<file path="config.mk">
export PLATFORM = asap7
export DESIGN_NAME = sysid_boot_sequencer_flat
export DESIGN_NICKNAME = d
export VERILOG_FILES = /design/src/rtl/sysid_boot_sequencer_if.sv /design/src/rtl/sysid_boot_sequencer.sv /design/src/flat_wrapper.sv
export SDC_FILE = /design/constraint.sdc
export NUM_CORES = 1
export LEC_CHECK = 0
export ABC_CLOCK_PERIOD_IN_PS = 280
export BUFFER_PORTS_ARGS = -buffer_cell BUFx2_ASAP7_75t_R
export CAP_MARGIN = 25
export CORE_UTILIZATION = 40
export CORNER = TC
export CTS_CLUSTER_DIAMETER = 25
export DETAILED_ROUTE_END_ITERATION = 16
export GPL_ROUTABILITY_DRIVEN = 0
export SKIP_LAST_GASP = 1
export SYNTH_ARGS = -nofsm -noshare
export SYNTH_HDL_FRONTEND = slang
export SYNTH_SLANG_ARGS = --single-unit
export TNS_END_PERCENT = 50
</file>
<file path="constraint.sdc">
# times in ps, capacitances in fF
create_clock -name clock -period 280 [get_ports clock]
set_clock_uncertainty 5 [all_clocks]
set_input_delay 56 -clock clock [delete_from_list [all_inputs] [get_ports clock]]
set_output_delay 56 -clock clock [all_outputs]
set_load 5 [all_outputs]
</file>
<file path="src/rtl/sysid_boot_sequencer_if.sv">
// Sysid slave read port: word select out, combinational read data back.
// No latency or backpressure; the slave answers in the same cycle.
interface sysid_boot_sequencer_if;
  logic        address;
  logic [31:0] readdata;

  modport master (output address, input readdata);
  modport slave  (input address, output readdata);
endinterface

</file>
<file path="src/rtl/sysid_boot_sequencer.sv">
// Post-reset boot controller: verifies sysid words, then releases core resets one by one.
// Core 0 released at edge 4, core k at edge 4+k*STAGGER_CYCLES; no backpressure, retry only honoured in FAIL.
module sysid_boot_sequencer #(
  parameter int          NUM_CORES      = 4,
  parameter logic [31:0] EXPECTED_ID    = 32'd0,
  parameter logic [31:0] EXPECTED_TS    = 32'd1479909137,
  parameter int          STAGGER_CYCLES = 16
) (
  input  logic                      clock,
  input  logic                      reset_n,
  sysid_boot_sequencer_if.master    sysid,
  input  logic                      retry,
  output logic [NUM_CORES-1:0]      core_reset_n,
  output logic                      boot_done,
  output logic                      boot_fail,
  output logic [1:0]                mismatch_code
);

  localparam int CNT_W = $clog2(STAGGER_CYCLES) + 1;
  localparam int IDX_W = $clog2(NUM_CORES) + 1;
  localparam logic [CNT_W-1:0] CNT_LAST = CNT_W'(STAGGER_CYCLES - 1);
  localparam logic [IDX_W-1:0] IDX_LAST = IDX_W'(NUM_CORES - 1);

  localparam logic [2:0] IDLE    = 3'd0;
  localparam logic [2:0] RD_ID   = 3'd1;
  localparam logic [2:0] RD_TS   = 3'd2;
  localparam logic [2:0] CHECK   = 3'd3;
  localparam logic [2:0] RELEASE = 3'd4;
  localparam logic [2:0] DONE    = 3'd5;
  localparam logic [2:0] FAIL    = 3'd6;

  logic [2:0]           state;
  logic [31:0]          id_q;
  logic [31:0]          ts_q;
  logic [CNT_W-1:0]     cnt;
  logic [IDX_W-1:0]     idx;
  logic                 addr_q;
  logic                 id_ne;
  logic                 ts_ne;
  logic [NUM_CORES-1:0] release_mask;

  assign sysid.address = addr_q;
  assign id_ne         = (id_q != EXPECTED_ID);
  assign ts_ne         = (ts_q != EXPECTED_TS);
  // OR-ing a shifted one keeps already-released cores out of reset.
  assign release_mask  = NUM_CORES'(1) << idx;

  always_ff @(posedge clock or negedge reset_n) begin
    if (!reset_n) begin
      state         <= IDLE;
      id_q          <= '0;
      ts_q          <= '0;
      cnt           <= '0;
      idx           <= '0;
      addr_q        <= 1'b0;
      core_reset_n  <= '0;
      boot_done     <= 1'b0;
      boot_fail     <= 1'b0;
      mismatch_code <= 2'b00;
    end else begin
      case (state)
        IDLE: begin
          addr_q <= 1'b0;
          state  <= RD_ID;
        end
        RD_ID: begin
          id_q   <= sysid.readdata;
          addr_q <= 1'b1;
          state  <= RD_TS;
        end
        RD_TS: begin
          ts_q   <= sysid.readdata;
          addr_q <= 1'b0;
          state  <= CHECK;
        end
        CHECK: begin
          if (!id_ne && !ts_ne) begin
            core_reset_n[0] <= 1'b1;
            if (NUM_CORES == 1) begin
              boot_done <= 1'b1;
              state     <= DONE;
            end else begin
              idx   <= IDX_W'(1);
              cnt   <= '0;
              state <= RELEASE;
            end
          end else begin
            mismatch_code <= {ts_ne, id_ne};
            boot_fail     <= 1'b1;
            state         <= FAIL;
          end
        end
        RELEASE: begin
          if (cnt == CNT_LAST) begin
            cnt          <= '0;
            core_reset_n <= core_reset_n | release_mask;
            if (idx == IDX_LAST) begin
              boot_done <= 1'b1;
              state     <= DONE;
            end else begin
              idx <= idx + IDX_W'(1);
            end
          end else begin
            cnt <= cnt + CNT_W'(1);
          end
        end
        DONE: state <= DONE;
        FAIL: begin
          if (retry) begin
            boot_fail     <= 1'b0;
            mismatch_code <= 2'b00;
            state         <= RD_ID;
          end
        end
        default: state <= IDLE;
      endcase
    end
  end

endmodule

</file>
<file path="src/flat_wrapper.sv">
// flat-port wrapper written by rule: the top's interface ports become plain ports
module sysid_boot_sequencer_flat 
#(
  parameter int          NUM_CORES      = 4,
  parameter logic [31:0] EXPECTED_ID    = 32'd0,
  parameter logic [31:0] EXPECTED_TS    = 32'd1479909137,
  parameter int          STAGGER_CYCLES = 16
)
  (clock, reset_n, retry, core_reset_n, boot_done, boot_fail, mismatch_code, sysid_address, sysid_readdata);
  sysid_boot_sequencer_if sysid_i ();
  input  logic clock;
  input  logic reset_n;
  input  logic retry;
  output logic [NUM_CORES-1:0] core_reset_n;
  output logic boot_done;
  output logic boot_fail;
  output logic [1:0] mismatch_code;
  output wire logic [$bits(sysid_i.address)-1:0] sysid_address;
  input wire logic [$bits(sysid_i.readdata)-1:0] sysid_readdata;
  assign sysid_address = sysid_i.address;
  assign sysid_i.readdata = sysid_readdata;
  sysid_boot_sequencer #(.NUM_CORES(NUM_CORES), .EXPECTED_ID(EXPECTED_ID), .EXPECTED_TS(EXPECTED_TS), .STAGGER_CYCLES(STAGGER_CYCLES)) u_core (.clock(clock), .reset_n(reset_n), .sysid(sysid_i), .retry(retry), .core_reset_n(core_reset_n), .boot_done(boot_done), .boot_fail(boot_fail), .mismatch_code(mismatch_code));
endmodule
</file>
---- Word-level counts from Yosys, hierarchy flattened ----
Index checks and enable logic that the tools add are counted.
word-level totals
  register bits ........................... 84
  input bits .............................. 35
  word-level logic and storage cells ...... 68
cells by class
  $add $sub $neg .......................... 2
  eq/ne operators ......................... 15
  shift-type cells ........................ 1
  mux-type cells .......................... 22
  bitwise logic cells ..................... 1
  reduce and logical (&&, ||, !) cells .... 16
operators with widths
  kind                                             number
  != test 32 x 31 -> 1 bit, second input constant  1
  nonzero test 32 bit                              1
  one-hot mux 3 bit (7 select lines)               1
  two-way mux 3 bit                                6
  AND reduction 3 bit                              4
  two-way mux 5 bit                                2
  one-hot mux 5 bit (2 select lines)               1
  == test 3 x 2 -> 1 bit, second input constant    3
  == test 3 bit, second input constant             3
  two-way mux 2 bit                                3
  != test 2 x 1 -> 1 bit, second input constant    3
  != test 2 bit, second input constant             3
  one-hot mux 1 bit (2 select lines)               3
  one-hot mux 3 bit (2 select lines)               1
  nonzero test 2 bit                               3
  adder 5 x 1 -> 5 bit, second input constant      1
  == test 5 x 4 -> 1 bit, second input constant    1
  two-way mux 1 bit                                4
  OR 4 bit                                         1
  one-hot mux 2 bit (2 select lines)               1
  AND reduction 2 bit                              2
  AND reduction 4 bit                              1
  << shifter 1 x 3 -> 4 bit, first input constant  1
  adder 3 x 1 -> 3 bit, second input constant      1
  5 further kinds                                  6

---- Longest topological paths before layout ----
Gate-level depths: netlist of the first run.
  depth in word-level cells ............... 5
  gate-level depth with buffers ........... 8
  mapped depth without buffers ............ 6

---- Least setup slack after synthesis of the first run ----
No wires, ideal clock.
  kind .................................... reg-to-reg
  start point ............................. register u_core.cnt[0]
  end point ............................... register u_core.idx[0]
  arrival time ............................ 264.2 ps
  required time ........................... 266.3 ps
  setup slack ............................. 2.0 ps
  cell stages (with the launch flop) ...... 6
  buffers on the path ..................... 0
  clock period less this slack ............ 278.0 ps
  cells stage by stage .................... DFFASRHQNx1 > OR4x1 > OR4x1 > AOI21x1 > XNOR2x2 > AO21x1
on the way
  longest elaborated chain between the ends .. 3
RTL lines
  element                           line                         RTL
  start: declaration                sysid_boot_sequencer.sv:35   logic [CNT_W-1:0] cnt;
  start signal: assignment          sysid_boot_sequencer.sv:104  cnt <= cnt + CNT_W'(1);
  == test 5 x 4 -> 1 bit            sysid_boot_sequencer.sv:94   if (cnt == CNT_LAST) begin
  != test 2 x 1 -> 1 bit (no line)  n/a
  AND reduction 4 bit (no line)     n/a
  end signal: assignment            sysid_boot_sequencer.sv:101  idx <= idx + IDX_W'(1);
  end: declaration                  sysid_boot_sequencer.sv:36   logic [IDX_W-1:0] idx;
No other way between the ends.
A chain may end at the register's enable or synchronous reset.

---- Worst setup path in the final report of the first run ----
  start point ............................. register u_core.state[0]
  end point ............................... register u_core.cnt[4]
on the way
  longest elaborated chain between the ends .. 3
  elaborated cells between the ends (all ways) .. 6
RTL lines
  element                                                                 line                        RTL
  start: declaration                                                      sysid_boot_sequencer.sv:32  logic [2:0] state;
  start signal: assignment                                                sysid_boot_sequencer.sv:50  state <= IDLE;
  start signal: assignment                                                sysid_boot_sequencer.sv:64  state <= RD_ID;
  start signal: assignment                                                sysid_boot_sequencer.sv:69  state <= RD_TS;
  == test 3 x 2 -> 1 bit or == test 3 bit (tied branches)                 sysid_boot_sequencer.sv:61  case (state)
  != test 2 x 1 -> 1 bit (no line) or nonzero test 2 bit (tied branches)  n/a
  AND reduction 2 bit (no line)                                           n/a
Several ways; a longest one is shown, not always the timed one.

==> results of run 1 <==
state kept, by name (all words and copies together) (netlist names):
register	count
u_core.sysid.address	1
u_core.core_reset_n	4
u_core.cnt	5
u_core.state	3
u_core.ts_q	32
u_core.boot_fail	1
u_core.idx	3
u_core.mismatch_code	2
u_core.id_q	32
u_core.boot_done	1
routing by layer:
layer,vias up,GRT usage (%)
M2,2004,16.3
M4,38,1.91
M1,1385,-
M7,-,0
M6,0,0
M3,141,11.9
M5,0,3.15
area by class of cell:
class                   count  share of cell area [%]
flip-flops and latches     84                    47.0
multi-input cells         221                    30.5
repair buffers             75                    9.30
tie cells                  84                    5.43
well taps                  86                    3.70
clock buffers              12                    1.98
inverters                  26                    1.68
clock inverters             3                   0.388
stage by stage:
step                      hold slack (ps)  setup TNS (ps)
after floorplan                      29.8               0
after global placement               51.5               0
after detailed placement             51.7               0
after CTS                            2.44          -0.248
after global routing                0.277           -12.1
final                                5.19               0
cell usage in the layout (no fill, tap or decap):
cell type	netlist	layout
DFFASRHQNx1	84	84
AND4x1	12	12
INVx4	0	1
OR2x2	3	3
NOR2x1	74	74
OA211x2	2	2
INVx5	0	1
OR5x1	1	1
TIEHIx1	1	84
INVx3	0	1
XNOR2x2	2	2
AO221x1	1	1
OR4x1	5	4
BUFx2	19	51
INVx1	26	26
OR4x2	0	1
OR3x2	1	1
AND5x1	3	3
AO21x1	73	73
OAI21x1	4	4
NAND3x1	1	1
BUFx10	0	1
OR3x1	6	6
BUFx4	0	9
BUFx8	0	2
BUFx6f	0	6
BUFx3	0	18
NAND2x1	10	10
AOI21x1	5	5
AND3x1	7	7
AOI211x1	2	2
AND2x2	5	5
AO22x1	1	1
OA21x2	2	2
AOI22x1	1	1
timing repair:
item                       4_1_cts  5_1_grt
hold endpoints to repair        10        5
gates cloned                     0        0
setup buffers                    4        5
resized for setup                0        1
hold buffers                     2        5
pin swaps                        7        9
setup endpoints to repair        2        6
kinds of logic (layout without fill, tap and decap cells):
group	count (synthesis)	after routing	synth area share [%]
AND/OR/NAND/NOR	128	128	21.2
AO/OA/AOI/OAI	91	91	15.7
XOR/XNOR	2	2	0.583
buffers and inverters	45	116	4.58
other	1	84	0.0795
flip-flops	84	84	57.9
worst max-delay path, stage by stage (launching register included):
cell	delay, ps
DFFASRHQNx1	75
BUFx6f	31
NOR2x1	19
AND2x2	41
INVx1	19
OR3x1	38
OA211x2	40
worst paths after layout:
path                                          to
worst min-delay path             u_core.ts_q[28]
worst min register to register  u_core.boot_done
max in group asynchronous         u_core.id_q[5]
worst max register to register     u_core.cnt[4]
min in group asynchronous        u_core.id_q[28]
worst max-delay path               u_core.cnt[4]
power by group through the flow:
stage          Sequential [uW]  Combinational, uW  Clock, uW
2_1_floorplan              669                527          0
3_3_place_gp               692                600          0
3_5_place_dp               692                607          0
4_1_cts                    681                620        215
5_1_grt                    689                670        225
6_report                   678                632        209
==> impl_metrics.tcl, run 1 <==
set metrics [dict create \
    hold_path_startpoint "sysid_readdata[28]" \
    via_count 3568 \
    yosysMostFrequentCell "DFFASRHQNx1" \
    slew_violations 0 \
    tritoncts "built" \
    ys_ff_latch 84 \
    dr.pass1.iters 3 \
    cts_buffers 9 \
    synth_area_sq_um 55.0 \
    port_buffers 43 \
    pwr-share-comb_pct 41.6 \
    highest_layer "M5" \
    grt_setup_unrepaired "true" \
    p_leak_uw 0.0413 \
    drive_gt1_share_pct 21.0 \
    layout_min_cycle_time_ps 276 \
    powerDensity_nw_per_um2 22400 \
    clkLatencyLatePin_ps 65 \
    areaGrowthSynthToFinish_pct 23.0 \
    cp.required_ps 333 \
    synthFlopType "DFFASRHQNx1" \
    routedWlPerCell_microns 1.65 \
    ys_top_cells_by_area "DFFASRHQNx1, NOR2x1, AO21x1, BUFx2, AND4x1" \
    diodes 0 \
    cp-start-kind "flop" \
    route.m4.wl_microns 59 \
    fin_util_pct 50.0 \
    overflow 0 \
    initial_utilization_pct 40.6 \
    finalHoldViolCount 0 \
    wirelength_m2_microns 427 \
    drv_cap 0 \
    stdcell_count 591 \
    layout_setup_ws_ps 4.48 \
    rr_worst_depth 6 \
    r2r_setup_slack_ps 4 \
    switching_power_uw 551 \
    grt_max_degree 54 \
    cp_max_fo 9 \
    ir_drop_v 0.00653 \
    period_share_pct 98.4 \
    dp.cells 560 \
    r2r_start "u_core.state[0]" \
    min_path_cells 2 \
    max_freq_ghz 3.63 \
    synth_cell_type_count 26 \
    total_power_uw 1520 \
    htreeDepth 3 \
    grt_pass1_vias 3320 \
    grt_pass1_wl_microns 1610 \
    core_sq_um 135 \
    slew_headroom_pct 74.9 \
    arrival_ps 329 \
    dieArea_sq_um 188 \
    p_clk_share_pct 13.8 \
    crit_type "flop to flop" \
    wl_microns 978 \
    drt-initial-drc-count 117 \
    remaining_drc_errors 0 \
    status "finished clean" \
    hold_class "primary input to flop" \
    p_int_uw 968 \
    cp-end-kind "flop" \
    regArea_sq_um 31.8 \
    finalSetupViolCount 0 \
    p_sw_share_pct 36.3 \
    via_per_inst 6.04 \
    cts_sinks 84 \
    multi_input_area_sq_um 20.6 \
    clockBufferDepth 2 \
    pre_cts_ws_ps 1.27 \
    place_area_sq_um 64.8 \
    io_pins 44 \
    fp.dieH_microns 13.7 \
    die_w_microns 13.7 \
    synth_top_area_cell "DFFASRHQNx1" \
    gr-usage-all-layers_pct 6.69 \
    dpl.hpwl_microns 713 \
    syn_inst 351 \
    cts-root-buf "BUFx4" \
    ant_nets 0 \
    clk_pin_slew_ps 25 \
    crit_path_start "u_core.state[0]" \
    rows 43 \
    synth.top_cell.area_share_pct 57.9 \
    design_area_sq_um 67.7 \
    seq_area_frac_synth_pct 57.9 \
    tightest_slew_ps 80.3 \
    avgSynthCellArea_sq_um 0.157 \
    ys_top_cells_by_count "DFFASRHQNx1, NOR2x1, AO21x1" \
    synthArstFlopShare_pct 100 \
    seqPwrFrac_pct 44.6 \
    finalNetCount 536 \
    wl_m3_microns 451 \
    fillers 711 \
    synth_warnings 1 \
]
No activity file was read; power rests on OpenSTA's default activity.
==> inputs of run 2 (changes only) <==
--- a/config.mk
+++ b/config.mk
@@ -5,7 +5,8 @@
 export SDC_FILE = /design/constraint.sdc
 export NUM_CORES = 1
 export LEC_CHECK = 0
-export ABC_CLOCK_PERIOD_IN_PS = 280
+export ABC_AREA = 1
+export ABC_CLOCK_PERIOD_IN_PS = 320
 export BUFFER_PORTS_ARGS = -buffer_cell BUFx2_ASAP7_75t_R
 export CAP_MARGIN = 25
 export CORE_UTILIZATION = 40
==> constraint.sdc (replaced) <==
# times in ps, capacitances in fF
create_clock -name clock -period 320 [get_ports clock]
set_clock_uncertainty 5 [all_clocks]
set_input_delay 64 -clock clock [delete_from_list [all_inputs] [get_ports clock]]
set_output_delay 64 -clock clock [all_outputs]
set_load 5 [all_outputs]
==> run 2 against run 1 <==
Area after synthesis rose by 16%. Global-route usage is essentially flat. Flip-flop and latch count unchanged. Combinational power decreased by 14%. Critical path depth fell by 1. Fmax shrank 6.5%. Hold slack better by 3.9 ps. Critical path type unchanged. Critical endpoint is now u_core.id_q[24].
==> impl_metrics.tcl, run 2 <==
set metrics [dict create \
    ir_drop_v 0.00347 \
    slew_headroom_pct 48.5 \
    synthArstFlopShare_pct 100 \
    synth_area_sq_um 64.1 \
    crit_type "flop to flop" \
    overflow 0 \
    pwr-share-comb_pct 38.2 \
    cts_setup_buffers 0 \
    dp.cells 647 \
    avgSynthCellArea_sq_um 0.146 \
    drt-initial-drc-count 69 \
    r2r_start "u_core.state[2]" \
    fillers 832 \
    layout_min_cycle_time_ps 295 \
    finalHoldViolCount 0 \
    synth_cell_type_count 27 \
    hold_buffers 0 \
    cts-root-buf "BUFx4" \
    htreeDepth 3 \
    powerDensity_nw_per_um2 19000 \
    max_stage_delay_ps 79 \
    cp_max_fo 65 \
    finalNetCount 601 \
    dr.pass1.iters 3 \
    cp-end-kind "flop" \
    cts_buffers 9 \
    grt_setup_unrepaired "false" \
    initial_utilization_pct 41.0 \
    tritoncts "built" \
    grt_pass1_wl_microns 1830 \
    die_w_microns 14.7 \
    cts_resized 0 \
    period_share_pct 92.0 \
    seq_area_frac_synth_pct 49.7 \
    final_common_cell "NOR2x1" \
    wl_microns 1100 \
    max_freq_ghz 3.39 \
    regArea_sq_um 31.8 \
    tightest_slew_ps 165 \
    dpl.hpwl_microns 806 \
    p_leak_uw 0.0449 \
    via_count 3964 \
    drive_gt1_share_pct 24.2 \
    most-common-layout-cells "NOR2x1, DFFASRHQNx1, TIEHIx1, NAND2x1, BUFx2" \
    stdcell_count 663 \
    top_regs "u_core.id_q x32, u_core.ts_q x32, u_core.cnt x5" \
    drv_cap 0 \
    grt_pass1_vias 3730 \
    clk_pin_slew_ps 26 \
    port_buffers 43 \
    grt_max_degree 66 \
    synth_warnings 1 \
    remaining_drc_errors 0 \
    cp.required_ps 362 \
    diodes 0 \
    fp.dieH_microns 14.7 \
    clkLatencyLatePin_ps 66 \
    core_sq_um 156 \
    clockBufferDepth 2 \
    via_per_inst 5.98 \
    gr-usage-all-layers_pct 6.74 \
    p_int_uw 891 \
    io_pins 44 \
    cp-start-kind "flop" \
    synthFlopType "DFFASRHQNx1" \
    switching_power_uw 526 \
    yosysMostFrequentCell "NOR2x1" \
    dieArea_sq_um 215 \
    cts_sinks 84 \
    p_clk_share_pct 13.1 \
    path_cells "INVx2 > OR3x1 > BUFx6f > NAND2x1 > OA21x2" \
    synth_top_area_cell "DFFASRHQNx1" \
    r2r_setup_slack_ps 25 \
    arrival_ps 337 \
    seqPwrFrac_pct 48.7 \
    areaGrowthSynthToFinish_pct 16.3 \
    routedWlPerCell_microns 1.66 \
    finalSetupViolCount 0 \
    syn_inst 438 \
    p_sw_share_pct 37.1 \
    ys_top_cells_by_count "NOR2x1, DFFASRHQNx1, NAND2x1" \
    ys_ff_latch 84 \
    hold_class "primary input to async pin" \
    slew_violations 0 \
    multi_input_area_sq_um 29.2 \
    crit_slowest_cell "DFFASRHQNx1" \
    rr_worst_depth 5 \
    synth.top_cell.area_share_pct 49.7 \
    ant_nets 0 \
    rows 46 \
    worstReg2RegEnd "u_core.id_q[24]" \
    tns_ps 0 \
    status "finished clean" \
    ys_top_cells_by_area "DFFASRHQNx1, NOR2x1, NAND2x1, AO21x1, OA21x2" \
]
run 2: cell count changes after synthesis, sizes merged, moves of 3 or more:
cell,change
NAND2,+84
OA21,+30
AO21,-28
AND4,-12
NOR2,+12
AND2,+8
OAI21,+8
BUF,-4
INV,+4
AND3,-3
AND5,-3
OR4,-3
run 2: worst max-delay path by stage:
stage	startpoint	to
detailed placement	u_core.ts_q[17]	u_core.cnt[2]
floorplan	u_core.ts_q[17]	u_core.cnt[1]
finish	u_core.state[2]	u_core.id_q[24]
CTS	u_core.state[2]	u_core.id_q[14]
global route	u_core.state[2]	u_core.id_q[18]
global placement	u_core.ts_q[17]	u_core.cnt[1]
run 2: metal layers:
layer	up-vias	track usage, %	wire length, microns
M1	1559	-	-
M2	2229	15.8	474
M3	137	12.8	521
M4	39	1.84	60
M5	0	2.72	42
M6	0	0	0
M7	-	0	0
run 2: worst max-delay path, delay by kind of cell, from the launching register on:
kind / cells / cell delay, ps
compound gates: 1 / 27
buf+inv: 2 / 55
flops: 1 / 79
simple gates: 2 / 69
run 2: power groups by stage:
stage / clock, uW / sequential, uW / combinational (uW)
finish: 186 / 690 / 541
global route: 200 / 703 / 572
CTS: 189 / 693 / 546
detailed placement: 0 / 701 / 544
global placement: 0 / 701 / 537
floorplan: 0 / 678 / 482
run 2: layout make-up:
cell class	instances	share of cell area (%)
multi-input cells	308	39.2
flip-flops and latches	84	42.7
well taps	92	3.60
clock inverters	1	0.0979
clock buffers	15	2.09
inverters	30	2.00
tie cells	84	4.93
repair buffers	49	5.30
run 2: cell families (layout without fill, tap and decap cells):
kind of cell / count (synthesis) / count (layout) / synth area share [%]
and+or+nand+nor: 211 / 211 / 30.5
buffers and inverters: 45 / 95 / 4.60
AOI/OAI and AO/OA: 97 / 97 / 15.1
DFF: 84 / 84 / 49.7
other: 1 / 84 / 0.0683
run 2: per-stage QoR:
step	worst slack [ps]	hold WS (ps)	instance area, sq um	utilization, %	total power [uW]
3_5_place_dp	50.8	51.4	72.9	46.6	1250
3_3_place_gp	53.0	50.9	72.9	46.6	1240
4_1_cts	53.6	10.6	74.5	47.7	1430
5_1_grt	26.1	7.21	74.5	47.7	1480
6_report	25.4	9.09	74.5	47.7	1420
2_1_floorplan	75.5	37.8	67.7	-	1160
==> inputs of run 3 (changes only) <==
--- a/config.mk
+++ b/config.mk
@@ -9,12 +9,14 @@
 export ABC_CLOCK_PERIOD_IN_PS = 320
 export BUFFER_PORTS_ARGS = -buffer_cell BUFx2_ASAP7_75t_R
 export CAP_MARGIN = 25
+export CORE_MARGIN = 2
 export CORE_UTILIZATION = 40
 export CORNER = TC
 export CTS_CLUSTER_DIAMETER = 25
 export DETAILED_ROUTE_END_ITERATION = 16
 export GPL_ROUTABILITY_DRIVEN = 0
 export SKIP_LAST_GASP = 1
+export SLEW_MARGIN = 5
 export SYNTH_ARGS = -nofsm -noshare
 export SYNTH_HDL_FRONTEND = slang
 export SYNTH_SLANG_ARGS = --single-unit
==> run 3 against run 2 <==
Final area down 0.31%. Flip-flop and latch count unchanged. Combinational power about the same. Global-route usage down 1.7 points. Count of clock-buffer cells in the layout unchanged. Wire length about the same. Core utilization down 0.15 points. Largest power group unchanged.
==> impl_metrics.tcl, run 3 (synthesis results as in run 2) <==
set metrics [dict create \
    tightest_slew_ps 169 \
    grt_pass1_wl_microns 1830 \
    stdcell_count 660 \
    multi_input_area_sq_um 29.2 \
    slew_violations 0 \
    fillers 859 \
    htreeDepth 3 \
    max_stage_delay_ps 80 \
    cp-end-kind "flop" \
    powerDensity_nw_per_um2 19200 \
    hold_class "primary input to flop" \
    layout_setup_ws_ps 35.4 \
    grt_pass1_vias 3780 \
    diodes 0 \
    cts-root-buf "BUFx4" \
    max_freq_ghz 3.51 \
    layout_min_cycle_time_ps 285 \
    remaining_drc_errors 0 \
    wl_m3_microns 509 \
    finalNetCount 599 \
    cts_buffers 9 \
    regArea_sq_um 31.8 \
    ant_nets 0 \
    areaGrowthSynthToFinish_pct 15.9 \
    arrival_ps 327 \
    wl_microns 1100 \
    clk_pin_slew_ps 25 \
    rows 46 \
    tns_ps 0 \
    port_buffers 43 \
    grt_max_degree 85 \
    p_leak_uw 0.0446 \
    drv_cap 0 \
    tritoncts "built" \
    cts_resized 0 \
    period_share_pct 89.0 \
    slew_headroom_pct 47.0 \
    hold_buffers 0 \
    routedWlPerCell_microns 1.67 \
    clkLatencyLatePin_ps 64 \
    via_count 3879 \
    cp.required_ps 362 \
    die_w_microns 16.7 \
    path_cells "INVx2 > OR3x1 > BUFx6f > NAND2x1 > OA21x2" \
    cp-start-kind "flop" \
    top_regs "u_core.id_q x32, u_core.ts_q x32, u_core.cnt x5" \
    route.m4.wl_microns 63 \
    finalSetupViolCount 0 \
    crit_slowest_cell "DFFASRHQNx1" \
    core_sq_um 156 \
    dp.cells 645 \
    via_per_inst 5.88 \
    clockBufferDepth 2 \
    drive_gt1_share_pct 23.8 \
    final_common_cell "NOR2x1" \
    io_pins 44 \
    initial_utilization_pct 41.0 \
    ir_drop_v 0.00412 \
    status "finished clean" \
    finalHoldViolCount 0 \
    cts_setup_buffers 0 \
    drt-initial-drc-count 119 \
    fp.dieH_microns 16.7 \
    crit_type "flop to flop" \
    most-common-layout-cells "NOR2x1, DFFASRHQNx1, TIEHIx1, NAND2x1, BUFx2" \
    cts_sinks 84 \
    wirelength_m2_microns 468 \
    dieArea_sq_um 277 \
    gr-usage-all-layers_pct 5.06 \
    cp_max_fo 65 \
    pre_cts_ws_ps 46.6 \
    overflow 0 \
    dr.pass1.iters 3 \
    dpl.hpwl_microns 811 \
    grt_setup_unrepaired "false" \
]
==> run 3: changes by cell type in the layout (fill, tap and decap cells not counted), sizes merged <==
cell / previous run / this run
BUF: 64 / 62
INV: 31 / 30
==> run 3: final timing paths <==
kind / cells past startpoint / end / from / slack, ps
worst min-delay path: 2 / u_core.ts_q[29] / sysid_readdata[29] / 14
worst max-delay path: 5 / u_core.id_q[10] / u_core.state[2] / 35
worst min register to register: 1 / u_core.core_reset_n[0] / u_core.core_reset_n[0] / 49
min in group asynchronous: 2 / u_core.id_q[25] / reset_n / 18
worst max register to register: 5 / u_core.id_q[10] / u_core.state[2] / 35
max in group asynchronous: 2 / u_core.id_q[8] / reset_n / 238
==> run 3: where the power goes <==
group | total, uW | switching, uW | internal [uW]
logic | 542 | 256 | 286
registers | 688 | 169 | 519
clock network | 198 | 98.9 | 98.8
==> run 3: worst max-delay path: cells and delay by family (launching register included) <==
kind / cells / cell delay (ps)
compound gates: 1 / 26
buf+inv: 2 / 63
simple gates: 2 / 66
flops: 1 / 80
==> run 3: layout make-up <==
class / instances / area share [%]
Clock buffer: 15 / 2.36
Multi-Input combinational cell: 308 / 39.3
Inverter: 30 / 2.00
Tap cell: 92 / 3.61
Sequential cell: 84 / 42.9
Tie cell: 84 / 4.95
Timing Repair Buffer: 47 / 4.85
==> run 3: per-stage QoR <==
| stage | hold WS, ps | util, % | total power, uW | area, sq um |
|---|---|---|---|---|
| 3_3_place_gp | 50.8 | 46.4 | 1240 | 72.5 |
| 4_1_cts | 10.8 | 47.5 | 1440 | 74.3 |
| 6_report | 13.7 | 47.5 | 1430 | 74.3 |
| 2_1_floorplan | 37.8 | - | 1160 | 67.7 |
| 5_1_grt | 7.65 | 47.5 | 1490 | 74.3 |
| 3_5_place_dp | 50.8 | 46.4 | 1240 | 72.5 |
==> run 3: routing by layer <==
layer | GRT usage [%] | up-vias | share of wire [%]
M7 | 0 | - | 0
M6 | 0 | 0 | 0
M5 | 2.44 | 2 | 5.4
M4 | 1.68 | 38 | 5.7
M3 | 9.36 | 115 | 46
M2 | 11.4 | 2170 | 43
M1 | - | 1554 | -
